This run uses the ASAP7 PDK with modified .lib files. The gates' delay, capacitance and power values were changed, so the results differ from those of the original ASAP7. The other PDK files (.lef, .gds, wire RC) are unchanged.

--- src/rtl/filter_3x3_ctrl_if.sv ---
// filter_3x3_ctrl_if: pixel handshake, config and sequencing signals between the stream source and the filter controller
interface filter_3x3_ctrl_if #(
  parameter int CWIDTH = 12
);
  logic [CWIDTH-1:0] cfg_width;
  logic [CWIDTH-1:0] cfg_height;
  logic in_valid;
  logic in_sof;
  logic in_ready;
  logic shift_en;
  logic [CWIDTH-1:0] lb_addr;
  logic [3:0] bypass;
  logic out_valid;
  logic out_sof;
  logic out_eol;
  logic out_eof;
  logic frame_done;
  logic err_sof;
  logic err_cfg;
  modport master (
    output cfg_width, cfg_height, in_valid, in_sof,
    input in_ready, shift_en, lb_addr, bypass, out_valid, out_sof, out_eol, out_eof, frame_done, err_sof, err_cfg
  );
  modport slave (
    input cfg_width, cfg_height, in_valid, in_sof,
    output in_ready, shift_en, lb_addr, bypass, out_valid, out_sof, out_eol, out_eof, frame_done, err_sof, err_cfg
  );
endinterface

--- src/rtl/filter_3x3_ctrl.sv ---
// filter_3x3_ctrl: sequencer for the 3x3 filter datapath: handshake, window coordinates, edge bypass and output markers
module filter_3x3_ctrl #(
  parameter int MAX_W = 2048,
  parameter int CWIDTH = 12,
  parameter int MASK_LAT = 3
) (
  input logic clk,
  input logic rst,
  filter_3x3_ctrl_if.slave bus
);
  typedef enum logic [1:0] {IDLE, RUN, FLUSH, DONE} state_t;
  localparam logic [CWIDTH:0] MW = (CWIDTH+1)'(MAX_W);
  localparam logic [CWIDTH:0] ML = (CWIDTH+1)'(MASK_LAT);
  state_t state;
  logic [CWIDTH-1:0] w, h, ic, ir, cc, cr;
  logic [CWIDTH:0] lag, cnt, w1;
  logic [MASK_LAT:0][3:0] dl;
  logic acc, legal, sof_acc, start, run_px, cvalid, last_c, last_px, c_last, r_last;
  assign bus.in_ready = !rst && (state == IDLE || state == RUN);
  assign acc = bus.in_valid && bus.in_ready;
  assign legal = bus.cfg_width >= CWIDTH'(2) && {1'b0, bus.cfg_width} <= MW && bus.cfg_height >= CWIDTH'(2);
  assign sof_acc = acc && bus.in_sof;
  assign start = sof_acc && legal;
  assign run_px = acc && !bus.in_sof && state == RUN;
  assign bus.shift_en = start || run_px || state == FLUSH;
  assign bus.lb_addr = (bus.shift_en && !start) ? ic : '0;
  assign last_c = ic == w - 1'b1;
  assign last_px = last_c && ir == h - 1'b1;
  assign w1 = {1'b0, w} + 1'b1;
  // the window center trails the input by W+1 shifts; lag saturates once it is reached
  assign cvalid = bus.shift_en && !start && lag == w1;
  assign c_last = cc == w - 1'b1;
  assign r_last = cr == h - 1'b1;
  assign {bus.out_eof, bus.out_eol, bus.out_sof, bus.out_valid} = dl[MASK_LAT];
  always_ff @(posedge clk) begin
    if (rst) begin
      state <= IDLE;
      w <= '0;
      h <= '0;
      ic <= '0;
      ir <= '0;
      cc <= '0;
      cr <= '0;
      lag <= '0;
      cnt <= '0;
      dl <= '0;
      bus.bypass <= '0;
      bus.frame_done <= 1'b0;
      bus.err_sof <= 1'b0;
      bus.err_cfg <= 1'b0;
    end else begin
      bus.err_sof <= sof_acc && state == RUN;
      bus.err_cfg <= sof_acc && !legal;
      bus.frame_done <= state == DONE && cnt == ML;
      bus.bypass <= cvalid ? {c_last, cc == '0, r_last, cr == '0} : 4'b0;
      dl <= (sof_acc && state == RUN) ? '0 :
            {dl[MASK_LAT-1:0], cvalid ? {c_last && r_last, c_last, cr == '0 && cc == '0, 1'b1} : 4'b0};
      cnt <= ((state == FLUSH && cnt != {1'b0, w}) || (state == DONE && cnt != ML)) ? cnt + 1'b1 : '0;
      if (start) begin
        w <= bus.cfg_width;
        h <= bus.cfg_height;
        ic <= CWIDTH'(1);
        ir <= '0;
        cc <= '0;
        cr <= '0;
        lag <= (CWIDTH+1)'(1);
      end else if (bus.shift_en) begin
        ic <= last_c ? '0 : ic + 1'b1;
        ir <= last_c ? ir + 1'b1 : ir;
        lag <= (lag == w1) ? lag : lag + 1'b1;
        if (cvalid) begin
          cc <= c_last ? '0 : cc + 1'b1;
          cr <= c_last ? cr + 1'b1 : cr;
        end
      end
      case (state)
        IDLE: state <= start ? RUN : IDLE;
        RUN: state <= sof_acc ? (legal ? RUN : IDLE) : (run_px && last_px) ? FLUSH : RUN;
        FLUSH: state <= (cnt == {1'b0, w}) ? DONE : FLUSH;
        default: state <= (cnt == ML) ? IDLE : DONE;
      endcase
    end
  end
endmodule

--- src/flat_wrapper.sv ---
// flat-port wrapper written by rule: the top's interface ports become plain ports
module filter_3x3_ctrl_flat 
#(
  parameter int MAX_W = 2048,
  parameter int CWIDTH = 12,
  parameter int MASK_LAT = 3
)
  (clk, rst, bus_cfg_width, bus_cfg_height, bus_in_valid, bus_in_sof, bus_in_ready, bus_shift_en, bus_lb_addr, bus_bypass, bus_out_valid, bus_out_sof, bus_out_eol, bus_out_eof, bus_frame_done, bus_err_sof, bus_err_cfg);
  filter_3x3_ctrl_if #(.CWIDTH(CWIDTH)) bus_i ();
  input logic clk;
  input logic rst;
  input wire logic [$bits(bus_i.cfg_width)-1:0] bus_cfg_width;
  input wire logic [$bits(bus_i.cfg_height)-1:0] bus_cfg_height;
  input wire logic [$bits(bus_i.in_valid)-1:0] bus_in_valid;
  input wire logic [$bits(bus_i.in_sof)-1:0] bus_in_sof;
  output wire logic [$bits(bus_i.in_ready)-1:0] bus_in_ready;
  output wire logic [$bits(bus_i.shift_en)-1:0] bus_shift_en;
  output wire logic [$bits(bus_i.lb_addr)-1:0] bus_lb_addr;
  output wire logic [$bits(bus_i.bypass)-1:0] bus_bypass;
  output wire logic [$bits(bus_i.out_valid)-1:0] bus_out_valid;
  output wire logic [$bits(bus_i.out_sof)-1:0] bus_out_sof;
  output wire logic [$bits(bus_i.out_eol)-1:0] bus_out_eol;
  output wire logic [$bits(bus_i.out_eof)-1:0] bus_out_eof;
  output wire logic [$bits(bus_i.frame_done)-1:0] bus_frame_done;
  output wire logic [$bits(bus_i.err_sof)-1:0] bus_err_sof;
  output wire logic [$bits(bus_i.err_cfg)-1:0] bus_err_cfg;
  assign bus_i.cfg_width = bus_cfg_width;
  assign bus_i.cfg_height = bus_cfg_height;
  assign bus_i.in_valid = bus_in_valid;
  assign bus_i.in_sof = bus_in_sof;
  assign bus_in_ready = bus_i.in_ready;
  assign bus_shift_en = bus_i.shift_en;
  assign bus_lb_addr = bus_i.lb_addr;
  assign bus_bypass = bus_i.bypass;
  assign bus_out_valid = bus_i.out_valid;
  assign bus_out_sof = bus_i.out_sof;
  assign bus_out_eol = bus_i.out_eol;
  assign bus_out_eof = bus_i.out_eof;
  assign bus_frame_done = bus_i.frame_done;
  assign bus_err_sof = bus_i.err_sof;
  assign bus_err_cfg = bus_i.err_cfg;
  filter_3x3_ctrl #(.MAX_W(MAX_W), .CWIDTH(CWIDTH), .MASK_LAT(MASK_LAT)) u_core (.clk(clk), .rst(rst), .bus(bus_i));
endmodule
--- config.mk ---
export PLATFORM = asap7
export DESIGN_NAME = filter_3x3_ctrl_flat
export DESIGN_NICKNAME = d
export VERILOG_FILES = /design/src/rtl/filter_3x3_ctrl_if.sv /design/src/rtl/filter_3x3_ctrl.sv /design/src/flat_wrapper.sv
export SDC_FILE = /design/constraint.sdc
export NUM_CORES = 1
export LEC_CHECK = 0
export ABC_AREA = 0
export BUFFER_PORTS_ARGS = -buffer_cell BUFx2_ASAP7_75t_R
export CORE_UTILIZATION = 59
export CORNER = TC
export CTS_CLUSTER_SIZE = 40
export DETAILED_ROUTE_END_ITERATION = 10
export GPL_TIMING_DRIVEN = 0
export PLACE_DENSITY = 0.84
export SYNTH_ARGS = -nofsm -noshare
export SYNTH_HDL_FRONTEND = slang
export SYNTH_SLANG_ARGS = --single-unit
export TC_NLDM_LIB_FILES = /design/modified/asap7sc7p5t_AO_RVT_TT_nldm_211120.lib /design/modified/asap7sc7p5t_INVBUF_RVT_TT_nldm_220122.lib /design/modified/asap7sc7p5t_OA_RVT_TT_nldm_211120.lib /design/modified/asap7sc7p5t_SIMPLE_RVT_TT_nldm_211120.lib /design/modified/asap7sc7p5t_SEQ_RVT_TT_nldm_220123.lib
--- constraint.sdc ---
# times in ps, capacitances in fF
create_clock -name clk -period 550 [get_ports clk]
set_clock_uncertainty 20 [all_clocks]
set_input_delay 55 -clock clk [delete_from_list [all_inputs] [get_ports clk]]
set_output_delay 55 -clock clk [all_outputs]
set_load 2 [all_outputs]
--- asap7_excerpts/config.mk ---
# From asap7/config.mk (excerpt)
# A value set with ?= is a default, which the design's own settings replace.
export DONT_USE_CELLS          = *x1p*_ASAP7* *xp*_ASAP7*
export DONT_USE_CELLS          += SDF* ICG*
export MIN_ROUTING_LAYER       ?= M2
export MIN_CLK_ROUTING_LAYER   ?= M4
export MAX_ROUTING_LAYER       ?= M7
--- asap7_excerpts/tech.lef ---
# From asap7/lef/asap7_tech_1x_201209.lef (excerpt)
LAYER M1
  TYPE ROUTING ;
  DIRECTION VERTICAL ;
  PITCH 0.036 ;
  WIDTH 0.018 ;
END M1
LAYER M2
  TYPE ROUTING ;
  DIRECTION HORIZONTAL ;
  WIDTH 0.018 ;
  PITCH 0.045 0.036 ;
END M2
LAYER M3
  TYPE ROUTING ;
  DIRECTION VERTICAL ;
  PITCH 0.036 ;
  WIDTH 0.018 ;
END M3
LAYER M4
  TYPE ROUTING ;
  DIRECTION HORIZONTAL ;
  PITCH 0.048 ;
  WIDTH 0.024 ;
END M4
LAYER M5
  TYPE ROUTING ;
  DIRECTION VERTICAL ;
  PITCH 0.048 ;
  WIDTH 0.024 ;
END M5
LAYER M6
  TYPE ROUTING ;
  DIRECTION HORIZONTAL ;
  PITCH 0.064 ;
  WIDTH 0.032 ;
END M6
LAYER M7
  TYPE ROUTING ;
  DIRECTION VERTICAL ;
  PITCH 0.064 ;
  WIDTH 0.032 ;
  TYPE ROUTING ;
  DIRECTION VERTICAL ;
END M7
# From asap7/lef/asap7sc7p5t_28_R_1x_220121a.lef (excerpt)
SITE asap7sc7p5t
  CLASS CORE ;
  SIZE 0.054 BY 0.270 ;
END asap7sc7p5t
--- asap7_excerpts/setRC.tcl ---
# From asap7/setRC.tcl (excerpt)
# Resistance in kohm and capacitance in fF, per um of wire. Final timing uses extracted values instead.
set_layer_rc -layer M2 -resistance 4.62311E-02 -capacitance 1.84542E-01
set_layer_rc -layer M3 -resistance 3.63251E-02 -capacitance 1.53955E-01
set_layer_rc -layer M4 -resistance 2.03083E-02 -capacitance 1.89434E-01
set_layer_rc -layer M5 -resistance 1.93005E-02 -capacitance 1.71593E-01
set_layer_rc -layer M6 -resistance 1.18619E-02 -capacitance 1.76146E-01
set_layer_rc -layer M7 -resistance 1.25311E-02 -capacitance 1.47030E-01
set_wire_rc -signal -resistance 3.23151E-02 -capacitance 1.73323E-01
set_wire_rc -clock -resistance 5.13971E-02 -capacitance 1.44549E-01
--- asap7_excerpts/modified/cells.lib ---
/* modified .lib: these are not the original PDK's values */
/* Excerpt of the modified library that the flow read. Cells: for some kinds of gate, the type with
   the most total area after synthesis of the first run. It also covers part of the worst setup path
   after layout of the first run. Some of that path's arcs have their delay table, with only the
   index points near the path's slews and loads. Where several tables fit an arc's edges, the
   slowest sets its delay; tables that set no delay on this path are left out. Further tables are
   examples, with their first few index points only. All files have the units and conditions of the
   first. Other cells, attributes and tables are omitted. */
/* /design/modified/asap7sc7p5t_AO_RVT_TT_nldm_211120.lib (modified) */
library (asap7sc7p5t_AO_RVT_TT_nldm_211120) {
  delay_model : table_lookup;
  capacitive_load_unit (1,ff);
  leakage_power_unit : "1pW";
  time_unit : "1ps";
  voltage_unit : "1V";
  nom_voltage : 0.7;
  lu_table_template (delay_template_7x7_x1) {
    variable_1 : input_net_transition;
    variable_2 : total_output_net_capacitance;
  }
  cell (AO21x1_ASAP7_75t_R) {
    area : 0.08748;
    leakage_power () {
      value : 49.7465;
    }
    pin (Y) {
      direction : output;
      function : "(A1 * A2) + (B)";
    }
    pin (A1) {
      direction : input;
      capacitance : 0.394778;
    }
    pin (A2) {
      direction : input;
      capacitance : 0.404714;
    }
    pin (B) {
      direction : input;
      capacitance : 0.405223;
    }
  }
  cell (AOI21x1_ASAP7_75t_R) {
    area : 0.11664;
    pin (Y) {
      direction : output;
      function : "(!A1 * !B) + (!A2 * !B)";
      timing () {
        related_pin : "B";
        timing_sense : negative_unate;
        timing_type : combinational;
        when : "(A1 * !A2)";
        cell_fall (delay_template_7x7_x1) {
          index_1 ("40, 80");
          index_2 ("2.88, 5.76");
          values ( \
            "21.3063, 29.2334", \
            "28.6241, 39.272" \
          );
        }
      }
    }
    pin (A1) {
      direction : input;
      capacitance : 0.789889;
    }
    pin (A2) {
      direction : input;
      capacitance : 0.683935;
    }
    pin (B) {
      direction : input;
      capacitance : 0.805403;
    }
  }
}
/* /design/modified/asap7sc7p5t_INVBUF_RVT_TT_nldm_220122.lib (modified) */
library (asap7sc7p5t_INVBUF_RVT_TT_nldm_211120) {
  lu_table_template (delay_template_7x7_x1) {
    variable_1 : input_net_transition;
    variable_2 : total_output_net_capacitance;
  }
  power_lut_template (power_template_7x7_x1) {
    variable_1 : input_transition_time;
    variable_2 : total_output_net_capacitance;
  }
  cell (BUFx2_ASAP7_75t_R) {
    area : 0.0729;
    leakage_power () {
      value : 53.2061;
    }
    pin (Y) {
      direction : output;
      function : "A";
      timing () {
        related_pin : "A";
        timing_sense : positive_unate;
        timing_type : combinational;
        cell_fall (delay_template_7x7_x1) {
          index_1 ("10, 20, 40, 80");
          index_2 ("5.76, 11.52");
          values ( \
            "33.0462, 44.2735", \
            "37.138, 48.4836", \
            "44.8986, 56.1711", \
            "55.7969, 67.1911" \
          );
        }
      }
      internal_power () {
        related_pin : "A";
        rise_power (power_template_7x7_x1) {
          index_1 ("5, 10");
          index_2 ("1.44, 2.88");
          values ( \
            "0.234621, 0.24584", \
            "0.2297, 0.239988" \
          );
        }
      }
    }
    pin (A) {
      direction : input;
      capacitance : 0.373995;
    }
  }
  cell (INVx1_ASAP7_75t_R) {
    area : 0.04374;
    leakage_power () {
      value : 17.9056;
    }
    pin (Y) {
      direction : output;
      function : "!A";
      timing () {
        related_pin : "A";
        timing_sense : negative_unate;
        timing_type : combinational;
        cell_rise (delay_template_7x7_x1) {
          index_1 ("20, 40");
          index_2 ("0.72, 1.44, 2.88, 5.76");
          values ( \
            "14.3756, 18.9331, 26.2441, 40.2473", \
            "19.4555, 25.6663, 35.0128, 49.5528" \
          );
        }
        cell_fall (delay_template_7x7_x1) {
          index_1 ("20, 40");
          index_2 ("0.72, 1.44, 2.88");
          values ( \
            "12.5316, 16.5841, 22.8181", \
            "16.4536, 22.1, 30.4832" \
          );
        }
      }
    }
    pin (A) {
      direction : input;
      capacitance : 0.464946;
    }
  }
}
/* /design/modified/asap7sc7p5t_OA_RVT_TT_nldm_211120.lib (modified) */
library (asap7sc7p5t_OA_RVT_TT_nldm_211120) {
  lu_table_template (delay_template_7x7_x1) {
    variable_1 : input_net_transition;
    variable_2 : total_output_net_capacitance;
  }
  cell (OA211x2_ASAP7_75t_R) {
    area : 0.11664;
    leakage_power () {
      value : 55.4561;
    }
    pin (Y) {
      direction : output;
      function : "(A1 * B * C) + (A2 * B * C)";
      timing () {
        related_pin : "A1";
        timing_sense : positive_unate;
        timing_type : combinational;
        cell_rise (delay_template_7x7_x1) {
          index_1 ("5, 10, 20");
          index_2 ("1.44, 2.88");
          values ( \
            "18.4949, 21.4383", \
            "19.4855, 22.4326", \
            "21.6615, 24.5979" \
          );
        }
      }
    }
    pin (A1) {
      direction : input;
      capacitance : 0.47833;
    }
    pin (A2) {
      direction : input;
      capacitance : 0.50657;
    }
    pin (B) {
      direction : input;
      capacitance : 0.385936;
    }
    pin (C) {
      direction : input;
      capacitance : 0.396365;
    }
  }
}
/* /design/modified/asap7sc7p5t_SIMPLE_RVT_TT_nldm_211120.lib (modified) */
library (asap7sc7p5t_SIMPLE_RVT_TT_nldm_211120) {
  lu_table_template (delay_template_7x7_x1) {
    variable_1 : input_net_transition;
    variable_2 : total_output_net_capacitance;
  }
  power_lut_template (power_template_7x7_x1) {
    variable_1 : input_transition_time;
    variable_2 : total_output_net_capacitance;
  }
  cell (AND3x1_ASAP7_75t_R) {
    area : 0.08748;
    leakage_power () {
      value : 45.342;
    }
    pin (Y) {
      direction : output;
      function : "(A * B * C)";
      timing () {
        related_pin : "A";
        timing_sense : positive_unate;
        timing_type : combinational;
        cell_rise (delay_template_7x7_x1) {
          index_1 ("5, 10");
          index_2 ("0.72, 1.44, 2.88");
          values ( \
            "18.3987, 21.5759, 27.0095", \
            "19.4872, 22.7041, 28.0753" \
          );
        }
      }
    }
    pin (A) {
      direction : input;
      capacitance : 0.483599;
    }
    pin (B) {
      direction : input;
      capacitance : 0.453472;
    }
    pin (C) {
      direction : input;
      capacitance : 0.452878;
    }
  }
  cell (NAND2x1_ASAP7_75t_R) {
    area : 0.08748;
    leakage_power () {
      value : 44.7054;
    }
    pin (Y) {
      direction : output;
      function : "(!A) + (!B)";
      timing () {
        related_pin : "A";
        timing_sense : negative_unate;
        timing_type : combinational;
        cell_rise (delay_template_7x7_x1) {
          index_1 ("20, 40");
          index_2 ("1.44, 2.88");
          values ( \
            "12.5655, 16.474", \
            "16.9646, 21.5373" \
          );
        }
      }
    }
    pin (A) {
      direction : input;
      capacitance : 0.782245;
    }
    pin (B) {
      direction : input;
      capacitance : 0.782361;
    }
  }
  cell (NOR2x1_ASAP7_75t_R) {
    area : 0.08748;
    leakage_power () {
      value : 33.6457;
    }
    pin (Y) {
      direction : output;
      function : "(!A * !B)";
      timing () {
        related_pin : "A";
        timing_sense : negative_unate;
        timing_type : combinational;
        cell_rise (delay_template_7x7_x1) {
          index_1 ("5, 10");
          index_2 ("0.72, 1.44");
          values ( \
            "8.54645, 11.13", \
            "9.93105, 12.535" \
          );
        }
      }
    }
    pin (A) {
      direction : input;
      capacitance : 0.901224;
    }
    pin (B) {
      direction : input;
      capacitance : 0.915462;
    }
  }
  cell (OR3x1_ASAP7_75t_R) {
    area : 0.08748;
    leakage_power () {
      value : 34.5753;
    }
    pin (Y) {
      direction : output;
      function : "(A) + (B) + (C)";
    }
    pin (A) {
      direction : input;
      capacitance : 0.449547;
    }
    pin (B) {
      direction : input;
      capacitance : 0.420327;
    }
    pin (C) {
      direction : input;
      capacitance : 0.420544;
    }
  }
  cell (OR5x1_ASAP7_75t_R) {
    area : 0.11664;
    pin (Y) {
      direction : output;
      function : "(A) + (B) + (C) + (D) + (E)";
      timing () {
        related_pin : "B";
        timing_sense : positive_unate;
        timing_type : combinational;
        cell_fall (delay_template_7x7_x1) {
          index_1 ("10, 20, 40");
          index_2 ("1.44, 2.88");
          values ( \
            "52.3127, 60.5665", \
            "54.7371, 62.9997", \
            "59.6684, 67.924" \
          );
        }
      }
    }
    pin (A) {
      direction : input;
      capacitance : 0.392662;
    }
    pin (B) {
      direction : input;
      capacitance : 0.356947;
    }
    pin (C) {
      direction : input;
      capacitance : 0.355685;
    }
    pin (D) {
      direction : input;
      capacitance : 0.356163;
    }
    pin (E) {
      direction : input;
      capacitance : 0.384517;
    }
  }
  cell (XNOR2x2_ASAP7_75t_R) {
    area : 0.16038;
    leakage_power () {
      value : 101.711;
    }
    pin (Y) {
      direction : output;
      function : "(A * B) + (!A * !B)";
      timing () {
        related_pin : "A";
        timing_sense : positive_unate;
        timing_type : combinational;
        when : "B";
        cell_rise (delay_template_7x7_x1) {
          index_1 ("5, 10");
          index_2 ("1.44, 2.88, 5.76");
          values ( \
            "14.9705, 17.4971, 21.8358", \
            "15.7599, 18.286, 22.6257" \
          );
        }
      }
      internal_power () {
        related_pin : "B";
        when : "!A";
        rise_power (power_template_7x7_x1) {
          index_1 ("5, 10");
          index_2 ("1.44, 2.88");
          values ( \
            "0.426031, 0.43285", \
            "0.422587, 0.429123" \
          );
        }
      }
    }
    pin (A) {
      direction : input;
      capacitance : 0.943475;
    }
    pin (B) {
      direction : input;
      capacitance : 0.912138;
    }
  }
}
/* /design/modified/asap7sc7p5t_SEQ_RVT_TT_nldm_220123.lib (modified) */
library (asap7sc7p5t_SEQ_RVT_TT_nldm_220123) {
  lu_table_template (delay_template_7x7) {
    variable_1 : input_net_transition;
    variable_2 : total_output_net_capacitance;
  }
  power_lut_template (passive_power_template_7x1) {
    variable_1 : input_transition_time;
  }
  cell (DFFHQNx1_ASAP7_75t_R) {
    area : 0.2916;
    leakage_power () {
      value : 105.679;
    }
    pin (QN) {
      direction : output;
      function : "IQN";
      timing () {
        related_pin : "CLK";
        timing_sense : non_unate;
        timing_type : rising_edge;
        cell_rise (delay_template_7x7) {
          index_1 ("10, 20");
          index_2 ("0.72, 1.44, 2.88");
          values ( \
            "37.9168, 41.722, 47.9137", \
            "40.4583, 44.2645, 50.4555" \
          );
        }
      }
    }
    pin (CLK) {
      direction : input;
      capacitance : 0.365547;
      internal_power () {
        when : "(!D * !QN)";
        fall_power (passive_power_template_7x1) {
          index_1 ("5, 10, 20");
          values ( \
            "0.453331, 0.45062, 0.44596" \
          );
        }
      }
    }
    pin (D) {
      direction : input;
      capacitance : 0.430293;
    }
    ff (IQN,IQNN) {
      clocked_on : "CLK";
      next_state : "!D";
    }
  }
}
Results with the modified .lib:
Yosys cells after proc, flatten, opt, wreduce, memory -nomap -nowiden
Index checks and enable logic that the tools add are counted.
{ "totals": {"ramBits": 0, "memories": 0, "output_inout_bits": 25, "mem_bits_ro": 0, "latchBits": 0, "input_bits": 28, "register_bits": 123} }
{ "classes": {"shifts": 0, "bitwise_logic": 3, "n_mux": 16, "n_reduce_logical": 41, "n_eq_ne": 13, "magnitude_cmp": 3, "n_mul": 0, "add_sub_neg": 9, "n_div": 0} }
{ "op_table": {"columns": ["operator", "count"], "rows": [
  ["$add 12x1->12 const B", 4],
  ["$eq 12x12->1", 4],
  ["$mux 12", 3],
  ["$add 13x1->13 const B", 2],
  ["$ge 12x2->1 const B", 2],
  ["$logic_not 12->1", 2],
  ["$sub 12x1->12 const B", 2],
  ["$logic_and 1x1->1", 19],
  ["$add 12x1->13 const B", 1],
  ["$eq 13x12->1", 1],
  ["$eq 13x13->1", 1],
  ["$eq 13x2->1 const B", 1],
  ["$ne 13x12->1", 1],
  ["$ne 13x2->1 const B", 1],
  ["$le 12x12->1 const B", 1],
  ["$mux 1", 9],
  ["$reduce_and 2->1", 4],
  ["$reduce_or 2->1", 4],
  ["$mux 2", 3],
  ["$pmux 2 s3", 1],
  ["$eq 2x2->1 const B", 2],
  ["$logic_not 1->1", 4],
  ["$logic_or 1x1->1", 4],
  ["$not 1->1", 3],
  ["6 further kinds", 6]
]} }

Longest topological paths before layout
Gate-level depths: netlist of the first run.
{ "logic_depth": {"word_depth": 12, "depth_mapped": 12} }

Worst setup path before layout of the first run
OpenSTA, ideal clock, no wires.
{ "synth_timing": {"kind": "register to register", "from": "register u_core.w[3]", "to": "register u_core.cr[3]", "required_time_ps": 526.3, "path_slack_ps": 128.7, "arrival_ps": 397.6, "setup_time_ps": 3.7, "path_stages_with_launch": 13, "n_path_buf": 4, "cell_sequence": "DFFHQNx1 > BUFx6f > OR4x1 > BUFx6f > OR4x1 > AO21x2 > AO211x2 > OR5x1 > BUFx6f > OR2x2 > BUFx6f > OR3x1 > AND3x2"} }
{ "synth_via": {"elab_chain_cells": 4} }
{ "synth_lines": {"columns": ["element", "line_no", "text"], "rows": [
  ["start, declared", "filter_3x3_ctrl.sv:15", "logic [CWIDTH-1:0] w, h, ic, ir, cc, cr;"],
  ["start signal, assigned", "filter_3x3_ctrl.sv:60", "w <= bus.cfg_width;"],
  ["$add 12x1->13", "filter_3x3_ctrl.sv:29", "assign w1 = {1'b0, w} + 1'b1;"],
  ["$eq 13x13->1", "filter_3x3_ctrl.sv:31", "assign cvalid = bus.shift_en && !start && lag == w1;"],
  ["$logic_and 1x1->1", "filter_3x3_ctrl.sv:31", null],
  ["$reduce_and 3->1 (no line) *", null, null],
  ["end signal, assigned", "filter_3x3_ctrl.sv:73", "cr <= c_last ? cr + 1'b1 : cr;"],
  ["end, declared", "filter_3x3_ctrl.sv:15", null]
]} }
Mark *: on every way between the ends. The rest lies on a longest branch, timed or not.
A chain may end at the register's enable or synchronous reset.

Worst setup path in the final report of the first run
{ "layout_timing": {"from": "register u_core.state[1]", "to": "output bus_shift_en"} }
{ "layout_via": {"elab_chain_cells": 8} }
{ "layout_lines": {"columns": ["element", "line_no", "text"], "rows": [
  ["start, declared", "filter_3x3_ctrl.sv:14", "state_t state;"],
  ["start signal, assigned", "filter_3x3_ctrl.sv:77", "IDLE: state <= start ? RUN : IDLE;"],
  ["start signal, assigned", "filter_3x3_ctrl.sv:78", "RUN: state <= sof_acc ? (legal ? RUN : IDLE) : (run_px && last_px) ? FLUSH : RUN;"],
  ["start signal, assigned", "filter_3x3_ctrl.sv:79", "FLUSH: state <= (cnt == {1'b0, w}) ? DONE : FLUSH;"],
  ["$eq 2x1->1 or $logic_not 2->1 (tied branches)", "filter_3x3_ctrl.sv:19, filter_3x3_ctrl.sv:24", null],
  ["$logic_or 1x1->1", "filter_3x3_ctrl.sv:19", "assign bus.in_ready = !rst && (state == IDLE || state == RUN);"],
  ["$logic_and 1x1->1", "filter_3x3_ctrl.sv:19", null],
  ["$logic_and 1x1->1", "filter_3x3_ctrl.sv:20", "assign acc = bus.in_valid && bus.in_ready;"],
  ["$logic_and 1x1->1, on equally long branches", "filter_3x3_ctrl.sv:22, filter_3x3_ctrl.sv:24", null],
  ["$logic_and 1x1->1, on equally long branches", "filter_3x3_ctrl.sv:23, filter_3x3_ctrl.sv:24", null],
  ["$logic_or 1x1->1", "filter_3x3_ctrl.sv:25", "assign bus.shift_en = start || run_px || state == FLUSH;"],
  ["$logic_or 1x1->1 *", "filter_3x3_ctrl.sv:25", null],
  ["end, declared", "flat_wrapper.sv:17", "output wire logic [$bits(bus_i.shift_en)-1:0] bus_shift_en;"]
]} }
Marked as above.

Use of the excerpt's cells after synthesis of the first run
{ "synth_cells_by_type": {"columns": ["cell", "count", "area_um2"], "rows": [
  ["DFFHQNx1", 122, 35.575],
  ["XNOR2x2", 65, 10.425],
  ["BUFx2", 79, 5.759],
  ["AND3x1", 62, 5.424],
  ["NAND2x1", 53, 4.636],
  ["NOR2x1", 49, 4.287],
  ["OR3x1", 49, 4.287],
  ["OA211x2", 32, 3.732],
  ["AO21x1", 38, 3.324],
  ["INVx1", 65, 2.843],
  ["OR5x1", 17, 1.983],
  ["AOI21x1", 11, 1.283],
  ["other types (25)", 269, 32.163],
  ["all cells", 911, 115.721]
]} }

Worst setup path after layout of the first run, arc by arc
With extracted wires. A load is pins plus wire; the timer also models wire resistance, so a delay can differ from the table's value at that load.
{ "layout_path_start": {"kind": "register to output", "launch_clock_arrival_ps": 88.4} }
{ "layout_arcs": {"columns": ["cell", "pins", "edge_in_out", "wire_delay_in_ps", "in_slew_ps", "output_load_fF", "cell_delay_ps", "t_out_ps"], "rows": [
  ["DFFHQNx1", "CLK->QN", "rise->rise", 0.0, 15.2, 0.38, 37.5, 125.8],
  ["BUFx2", "A->Y", "rise->rise", 0.0, 11.2, 4.68, 30.4, 156.2],
  ["INVx1", "A->Y", "rise->fall", 0.8, 29.5, 2.21, 23.0, 180.0],
  ["OR5x1", "B->Y", "fall->fall", 0.1, 27.2, 2.87, 64.5, 244.6],
  ["NAND2x1", "A->Y", "fall->rise", 0.3, 36.7, 1.67, 16.9, 261.7],
  ["BUFx2", "A->Y", "rise->rise", 0.1, 18.0, 8.77, 41.7, 303.6],
  ["AOI21x1", "B->Y", "rise->fall", 0.6, 51.8, 4.07, 26.6, 330.8],
  ["BUFx2", "A->Y", "fall->fall", 1.0, 34.6, 7.57, 45.9, 377.6],
  ["INVx1", "A->Y", "fall->rise", 1.1, 37.0, 1.92, 27.6, 406.3],
  ["BUFx2", "A->Y", "rise->rise", 0.1, 32.9, 2.25, 31.9, 438.3]
]} }
{ "layout_capture": {"arrival_ps": 438.6, "required_time_ps": 475.0, "path_slack_ps": 36.4} }

Results with the modified .lib:
==> flow_summary.yaml, run 1 <==
clock_tree:
  cts-root-buf: "BUFx4"
  cts_tree: "done"
  h-tree-depth: 4
  cts_resized: 0
  clkSinkCount: 122
  clock_latency_ps: 90
  clk_path_buf_depth: 2
  cts_buffers: 17
  clk_pin_slew_ps: 16
flow_run:
  drv_cap: 0
floorplanning:
  core_sq_um: 192
  num_rows: 51
  start_util_pct: 60.3
  die_w_um: 16.0
  die_y_um: 16.0
  io_pins: 53
  dieArea_sq_um: 256
timing:
  tns_ps: 0
  fin_crit_ps: 514
  relSlewSlack_pct: 76.9
  rsz0062_at_grt: "false"
  fin_crit_sh_pct: 93.4
  hold_viol: 0
  finalMaxSlewViolations: 0
  setup_viol: 0
  tightestPinTransition_ps: 73.9
  fmax_mhz: 1950
placement:
  gp_congestion: 0.598
  dp_hpwl_um: 1840
  port_buffers: 51
grt:
  grt_pass1_wl_um: 3920
  grt_use_m2_pct: 27.3
  track_usage_pct: 11.8
  gr-total-overflow: 0
  first_global_vias: 7763
  grt_max_degree: 17
  use_m3_pct: 24.3
  busiest_layer: "M2"
  grt_use_m4_pct: 3.07
logic_synthesis:
  syn_inst: 911
  syn_avg_cell_area_sq_um: 0.127
  yosysMostFrequentCell: "DFFHQNx1"
  ys_top_cells_by_area: "DFFHQNx1 31%, XNOR2x2 9.0%, XOR2x2 5.5%"
  yosys-top-cells-count: "122 x DFFHQNx1, 79 x BUFx2, 65 x INVx1, 65 x XNOR2x2, 62 x AND3x1"
  ys_types: 37
  yosys_warnings: 1
  synth_flop_cell: "DFFHQNx1"
  synth_fp_nets: 939
  yosysTopAreaCell: "DFFHQNx1"
  synth-seq-cells: 122
  synthArstFlopShare_pct: 0
  synth.cell_area_sq_um: 116
  ys_seq_area_share_pct: 30.7
  yosysTopAreaCellShare_pct: 30.7
layout:
  final_util_pct: 68.7
  area_delta_synth_final_pct: 14.0
  drive_gt1_share_pct: 43.4
  register_area_sq_um: 35.6
  nets: 1061
  fill_cells: 937
  n_antenna_cell: 0
  multi_input_area_sq_um: 70.6
route:
  drc: 0
  drt-pass1-iter-count: 4
  wl_m2_um: 929
  routed-wl-m3_um: 1240
  wl_m4_um: 290
  vias: 8776
  drt_iter0_markers: 231
  viasPerCell: 7.64
  routedWlPerCell_um: 2.18
  antenna_left: 0
  wl_um: 2510
min_path:
  whs_path_depth: 4
  min_path_type: "in -> reg"
pwr:
  ir_drop_mv: 2.16
  leakagePower_nw: 53.8
  p_per_area_nw_per_um2: 4630
critical_path:
  path_class: "reg -> out"
  arrival_ps: 439
  cp.required_ps: 475
  end_kind: "output port"
  start_kind: "register"
  worstRegToRegCells: 10
  path_max_fanout: 10
run_status:
  outcome: "complete, no violations"
==> where the power goes <==
group	total, mW	internal [mW]	switching [mW]
combinational	0.100	0.0573	0.0431
sequential	0.212	0.211	0.00164
clock	0.298	0.194	0.105
==> sequential cells by signal (all words and copies together), names as in the netlist, 2 cells and up <==
| signal | flops |
|---|---|
| u_core.dl | 12 |
| u_core.ic | 12 |
| u_core.cc | 12 |
| u_core.cr | 12 |
| u_core.cnt | 13 |
| u_core.ir | 12 |
| u_core.w | 12 |
| u_core.state | 2 |
| u_core.lag | 13 |
| u_core.h | 12 |
| u_core.bus.bypass | 3 |
==> worst max-delay path, stage by stage, from the launching register on <==
cell and delay (ps):
DFFHQNx1 37, BUFx2 30, INVx1 23, OR5x1 65
NAND2x1 17, BUFx2 42, AOI21x1 27, BUFx2 46
INVx1 28, BUFx2 32
==> through the flow <==
step / instance area (sq um) / worst slack, ps / hold WS [ps] / power (mW) / cells
6_report: 132 / 36.4 / 5.46 / 0.611 / 1148
2_1_floorplan: 116 / 129 / 16.8 / 0.295 / 911
3_5_place_dp: 122 / 91.1 / 17.4 / 0.310 / 1064
5_1_grt: 132 / 21.7 / 2.71 / 0.624 / 1148
4_1_cts: 132 / 41.4 / 4.11 / 0.611 / 1148
3_3_place_gp: 122 / 94.0 / 17.3 / 0.309 / 1064
==> final cells by class <==
type	count	share of cell area, %
buffer	86	5.06
inverter	65	2.16
sequential	122	27.0
tap	102	2.26
clock buffer	18	2.61
timing repair buffer	103	5.69
multi-input combinational	638	53.6
clock inverter	14	1.69
==> metal layers <==
metal  up-vias  share of wire (%)
M4          52                 12
M5           2                1.8
M3         635                 50
M2        4713                 37
M1        3374                  -
M7           -                  0
M6           0                  0
==> layout by cell type (no fill, tap or decap), drive strengths merged <==
cell     instances
NAND2           53
BUF            207
OA21            17
AO221            2
OA222            2
AND5            12
AO22             1
OR4             28
OA31             3
OR2             23
AO32             6
AOI21           11
CKINVDC          4
AOI22            2
AND3            64
OA211           32
AND4            24
INV             75
NOR2            49
DFFHQN         122
AND2            46
OR3             49
AOI211           9
OA22             1
AO211            1
XNOR2           67
NOR3             8
OAI21           25
OR5             17
AO21            39
NAND3            7
XOR2            40
==> logic make-up after synthesis <==
kind of cell	count (synthesis)	share of synthesized area, %
AND/OR/NAND/NOR	380	31.1
XOR/XNOR	107	14.9
buffers and inverters	151	8.23
AO/OA/AOI/OAI	151	15.1
flip-flops	122	30.7
==> worst paths after layout <==
check,slack [ps],from,endpoint
max,36,u_core.state[1],bus_shift_en
min,5,rst,u_core.bus.frame_done
max reg2reg,75,u_core.w[4],u_core.ir[7]
min reg2reg,14,u_core.dl[4],u_core.dl[8]
==> what timing repair did <==
action                                 4_1_cts  5_1_grt
endpoints found under the hold margin       31        0
setup buffers                                0        0
hold buffers                                52        0
(Power assumes the default switching activity.)
==> inputs of run 2 (changes only) <==
Settings changed: CELL_PAD_IN_SITES_DETAIL_PLACEMENT set to 1, CELL_PAD_IN_SITES_GLOBAL_PLACEMENT set to 1, CORE_UTILIZATION 59 to 49, CTS_CLUSTER_SIZE 40 to 16, PLACE_DENSITY 0.84 to 0.86.
Results with the modified .lib:
==> flow_summary.yaml, run 2 (synthesis gave the netlist of run 1 again) <==
run_status:
  outcome: "complete, no violations"
grt:
  grt_pass1_wl_um: 4390
  gr-total-overflow: 0
  track_usage_pct: 11.5
  first_global_vias: 8324
  grt_use_m2_pct: 26.5
  busiest_layer: "M2"
  grt_max_degree: 17
  grt_use_m4_pct: 2.72
  use_m3_pct: 24.4
layout:
  nets: 1060
  layout_common_cells: "181 x BUFx2, 122 x DFFHQNx1, 65 x INVx1, 65 x XNOR2x2, 62 x AND3x1"
  final_util_pct: 56.5
  fin_area_sq_um: 131
  top_regs: "u_core.cnt x13, u_core.lag x13"
  drive_gt1_share_pct: 43.3
  n_antenna_cell: 0
  area_delta_synth_final_pct: 13.3
  final_common_cell: "BUFx2"
floorplanning:
  start_util_pct: 49.9
  die_w_um: 17.4
  core_sq_um: 232
  dieArea_sq_um: 302
  num_rows: 56
  die_y_um: 17.4
  io_pins: 53
critical_path:
  cp.required_ps: 475
  path_class: "reg -> out"
  cpMostUsedCell: "BUFx2"
  path_max_fanout: 13
  r2r_start: "u_core.w[4]"
  start_kind: "register"
  worstRegToRegCells: 10
  cpMaxStageDelayCell: "OR5x1"
  max_stage_delay_ps: 66
  reg2reg_to: "u_core.ir[8]"
  crit_family: "buffers and inverters"
  cp.buffers_inverters: 5
  end_kind: "output port"
  arrival_ps: 434
  cp_cell_sequence: "BUFx2 > INVx1 > OR5x1 > NAND2x1 > BUFx2 > AOI21x1 > INVx1 > BUFx2"
  r2r_slack_ps: 74
timing:
  finalMaxSlewViolations: 0
  setup_viol: 0
  whs_ps: 7.11
  fmax_mhz: 1970
  tightestPinTransition_ps: 98.1
  fin_crit_ps: 509
  relSlewSlack_pct: 69.4
  rsz0062_at_grt: "false"
  fin_crit_sh_pct: 92.5
  tns_ps: 0
  hold_viol: 0
placement:
  dp_hpwl_um: 2040
  placed_cell_area_sq_um: 123
  gp_congestion: 0.609
  port_buffers: 51
min_path:
  min_from: "rst"
  min_path_type: "in -> reg"
  whs_path_depth: 4
  min_to: "u_core.bus.frame_done"
clock_tree:
  clk_pin_slew_ps: 16
  clkSinkCount: 122
  clock_latency_ps: 91
  clk_path_buf_depth: 2
  h-tree-depth: 4
  cts_buffers: 17
  cts_resized: 0
  cts-root-buf: "BUFx4"
  cts_tree: "done"
pwr:
  leakagePower_nw: 53.7
  p_total_mw: 0.605
  ir_drop_mv: 2.15
  p_per_area_nw_per_um2: 4620
flow_run:
  drv_cap: 0
route:
  drt_iter0_markers: 212
  drt-pass1-iter-count: 4
  viasPerCell: 7.56
  antenna_left: 0
  drc: 0
  routedWlPerCell_um: 2.44
  vias: 8735
  wl_um: 2820
==> run 2: cell types whose count changed in the layout (fill, tap and decap cells not counted), sizes merged <==
| cell | delta |
|---|---|
| BUF | -1 |
| CKINVDC | -4 |
| INV | +3 |
==> run 2: repair_timing <==
action / 4_1_cts / 5_1_grt
hold endpoints to repair: 31 / 0
endpoints found under the setup margin: 0 / 1
setup buffers: 0 / 0
hold buffers: 52 / 0
==> run 2: worst max path at each step <==
stage / slack, ps / endpoint / startpoint / cells past startpoint
3_5_place_dp: 88 / u_core.ir[7] / u_core.w[4] / 10
4_1_cts: 23 / bus_shift_en / u_core.state[1] / 9
2_1_floorplan: 129 / u_core.cr[3] / u_core.w[3] / 12
3_3_place_gp: 90 / u_core.ir[7] / u_core.w[4] / 10
6_report: 41 / bus_shift_en / u_core.state[1] / 8
5_1_grt: 11 / bus_shift_en / u_core.state[1] / 8
==> run 2: cell type report <==
type / count / area (sq um)
fill: 1648 / 101
tap: 112 / 3.27
clock inverter: 13 / 1.18
inverter: 65 / 2.84
sequential: 122 / 35.6
buffer: 85 / 6.60
timing repair buffer: 103 / 7.51
multi-input combinational: 638 / 70.6
clock buffer: 18 / 3.48
==> run 2: metrics by stage <==
step | worst slack, ps | std cells
detailed placement | 88.4 | 1074
finish | 41.2 | 1156
CTS | 23.2 | 1157
floorplan | 129 | 911
global placement | 90.0 | 1074
global route | 11.1 | 1156
==> run 2: tightest hold or removal path, cell delays in order <==
cell and delay (ps):
BUFx2 15, BUFx2 28, OR4x1 22, INVx1 8
==> run 2: where the power goes <==
| group | total [mW] | switching, mW | internal [mW] |
|---|---|---|---|
| clock network | 0.292 | 0.0996 | 0.192 |
| logic | 0.101 | 0.0439 | 0.0572 |
| registers | 0.212 | 0.00177 | 0.211 |
==> run 2: per-layer routing <==
layer / share of wire, % / wire length (um)
M5: 1.4 / 39
M3: 51 / 1430
M2: 39 / 1110
M7: 0 / 0
M6: 0 / 0
M4: 8.6 / 243
==> inputs of run 3 (changes only) <==
Settings changed: CORE_UTILIZATION 49 to 50, CTS_BUF_LIST set to BUFx8_ASAP7_75t_R, HOLD_SLACK_MARGIN set to 6.0, PLACE_DENSITY 0.86 to 0.87.
Results with the modified .lib:
==> flow_summary.yaml, run 3 (synthesis gave the netlist of run 1 again) <==
placement:
  dp_hpwl_um: 2040
  dp_slack_ps: 89.7
  placed_cell_area_sq_um: 123
  gp_congestion: 0.603
  dp.cells: 1074
  port_buffers: 51
grt:
  gr-total-overflow: 0
  first_global_vias: 7942
  grt_max_degree: 17
  track_usage_pct: 11.0
  grt_pass1_wl_um: 4150
min_path:
  min_path_type: "in -> reg"
  min_from: "rst"
layout:
  layout.cells.non_filler: 1130
  nets: 1034
  final_common_cell: "BUFx2"
  final_util_pct: 56.2
  top_regs: "u_core.cnt x13, u_core.lag x13"
  area_delta_synth_final_pct: 11.4
  n_antenna_cell: 0
  fin_area_sq_um: 129
  layout_common_cells: "155 x BUFx2, 122 x DFFHQNx1, 65 x INVx1, 65 x XNOR2x2, 62 x AND3x1"
  drive_gt1_share_pct: 41.8
route:
  routedWlPerCell_um: 2.39
  vias: 8587
  viasPerCell: 7.60
  antenna_left: 0
  wl_um: 2700
  drt_iter0_markers: 230
  drt-pass1-iter-count: 4
  drc: 0
timing:
  fin_crit_ps: 499
  tightestPinTransition_ps: 80.3
  hold_viol: 0
  setup_viol: 0
  whs_ps: 10.5
  tns_ps: 0
  relSlewSlack_pct: 74.9
  fmax_mhz: 2000
  rsz0062_at_grt: "false"
  finalMaxSlewViolations: 0
  fin_crit_sh_pct: 90.8
  setup_slack_ps: 50.7
critical_path:
  cp_cell_sequence: "BUFx2 > INVx1 > OR5x1 > NAND2x1 > BUFx2 > AOI21x1 > BUFx2 > INVx1 > BUFx2"
  crit_family: "buffers and inverters"
  cpMaxStageDelayCell: "OR5x1"
  start_kind: "register"
  cpMostUsedCell: "BUFx2"
  max_stage_delay_ps: 65
  cp.buffers_inverters: 6
  cp.required_ps: 475
  path_class: "reg -> out"
  r2r_start: "u_core.w[4]"
  arrival_ps: 424
  path_max_fanout: 10
  end_kind: "output port"
  setup.worst_path.start: "u_core.state[1]"
run_status:
  outcome: "complete, no violations"
clock_tree:
  h-tree-depth: 4
  post-cts-setup-buffers: 0
  cts_tree: "done"
  cts-root-buf: "BUFx8"
  clkSinkCount: 122
  cts_buffers: 17
  clock_latency_ps: 70
  clk_path_buf_depth: 2
  clk_pin_slew_ps: 17
floorplanning:
  start_util_pct: 50.4
  die_y_um: 17.2
  dieArea_sq_um: 296
  num_rows: 56
  core_sq_um: 229
  io_pins: 53
  die_w_um: 17.2
pwr:
  p_total_mw: 0.570
  ir_drop_mv: 2.46
  leakagePower_nw: 52.7
  p_per_area_nw_per_um2: 4430
flow_run:
  drv_cap: 0
-- run 3: report_power, final --
group / internal, mW / switching (mW) / total (mW) / leakage [nW]
registers: 0.210 / 0.00169 / 0.212 / 12.3
logic: 0.0541 / 0.0428 / 0.0969 / 38.2
clock network: 0.165 / 0.0961 / 0.261 / 2.17
total: 0.430 / 0.141 / 0.570 / 52.7
-- run 3: what timing repair did --
action | 4_1_cts | 5_1_grt
hold buffers | 25 | 0
hold endpoints to repair | 26 | 0
resized for setup | 0 | 0
setup endpoints to repair | 0 | 0
-- run 3: cell type report --
| type | count | area (sq um) |
|---|---|---|
| Multi-Input combinational cell | 638 | 70.6 |
| Sequential cell | 122 | 35.6 |
| Clock buffer | 18 | 3.15 |
| Fill cell | 1619 | 101 |
| Tap cell | 112 | 3.27 |
| Timing Repair Buffer | 76 | 5.54 |
| Inverter | 65 | 2.84 |
| Buffer | 86 | 6.68 |
| Clock inverter | 13 | 1.18 |
-- run 3: layer usage --
layer | share of wire [%] | global-route usage (%) | vias up | wire, um
M7 | 0 | 0 | - | 0
M6 | 0 | 0 | 0 | 0
M5 | 1.3 | 1.69 | 0 | 35
M4 | 8.3 | 2.56 | 41 | 225
M3 | 50 | 22.3 | 469 | 1340
M2 | 41 | 26.7 | 4756 | 1100
M1 | - | - | 3321 | -
-- run 3: worst reg2reg max path: stages, from the launching register on --
cell and delay [ps]:
DFFHQNx1 45, BUFx2 48, AND5x1 59, AND4x1 40
XNOR2x2 27, OA31x2 20, OR5x1 75, OR4x1 51
BUFx2 33, OR3x1 37, AND3x1 15
-- run 3: final timing paths --
path                                        end  slack [ps]  depth (start not counted)
worst max-delay path               bus_shift_en          51                          9
worst min-delay path            u_core.state[1]          10                          3
worst max register to register     u_core.ir[7]          76                         10
worst min register to register     u_core.dl[4]          16                          1
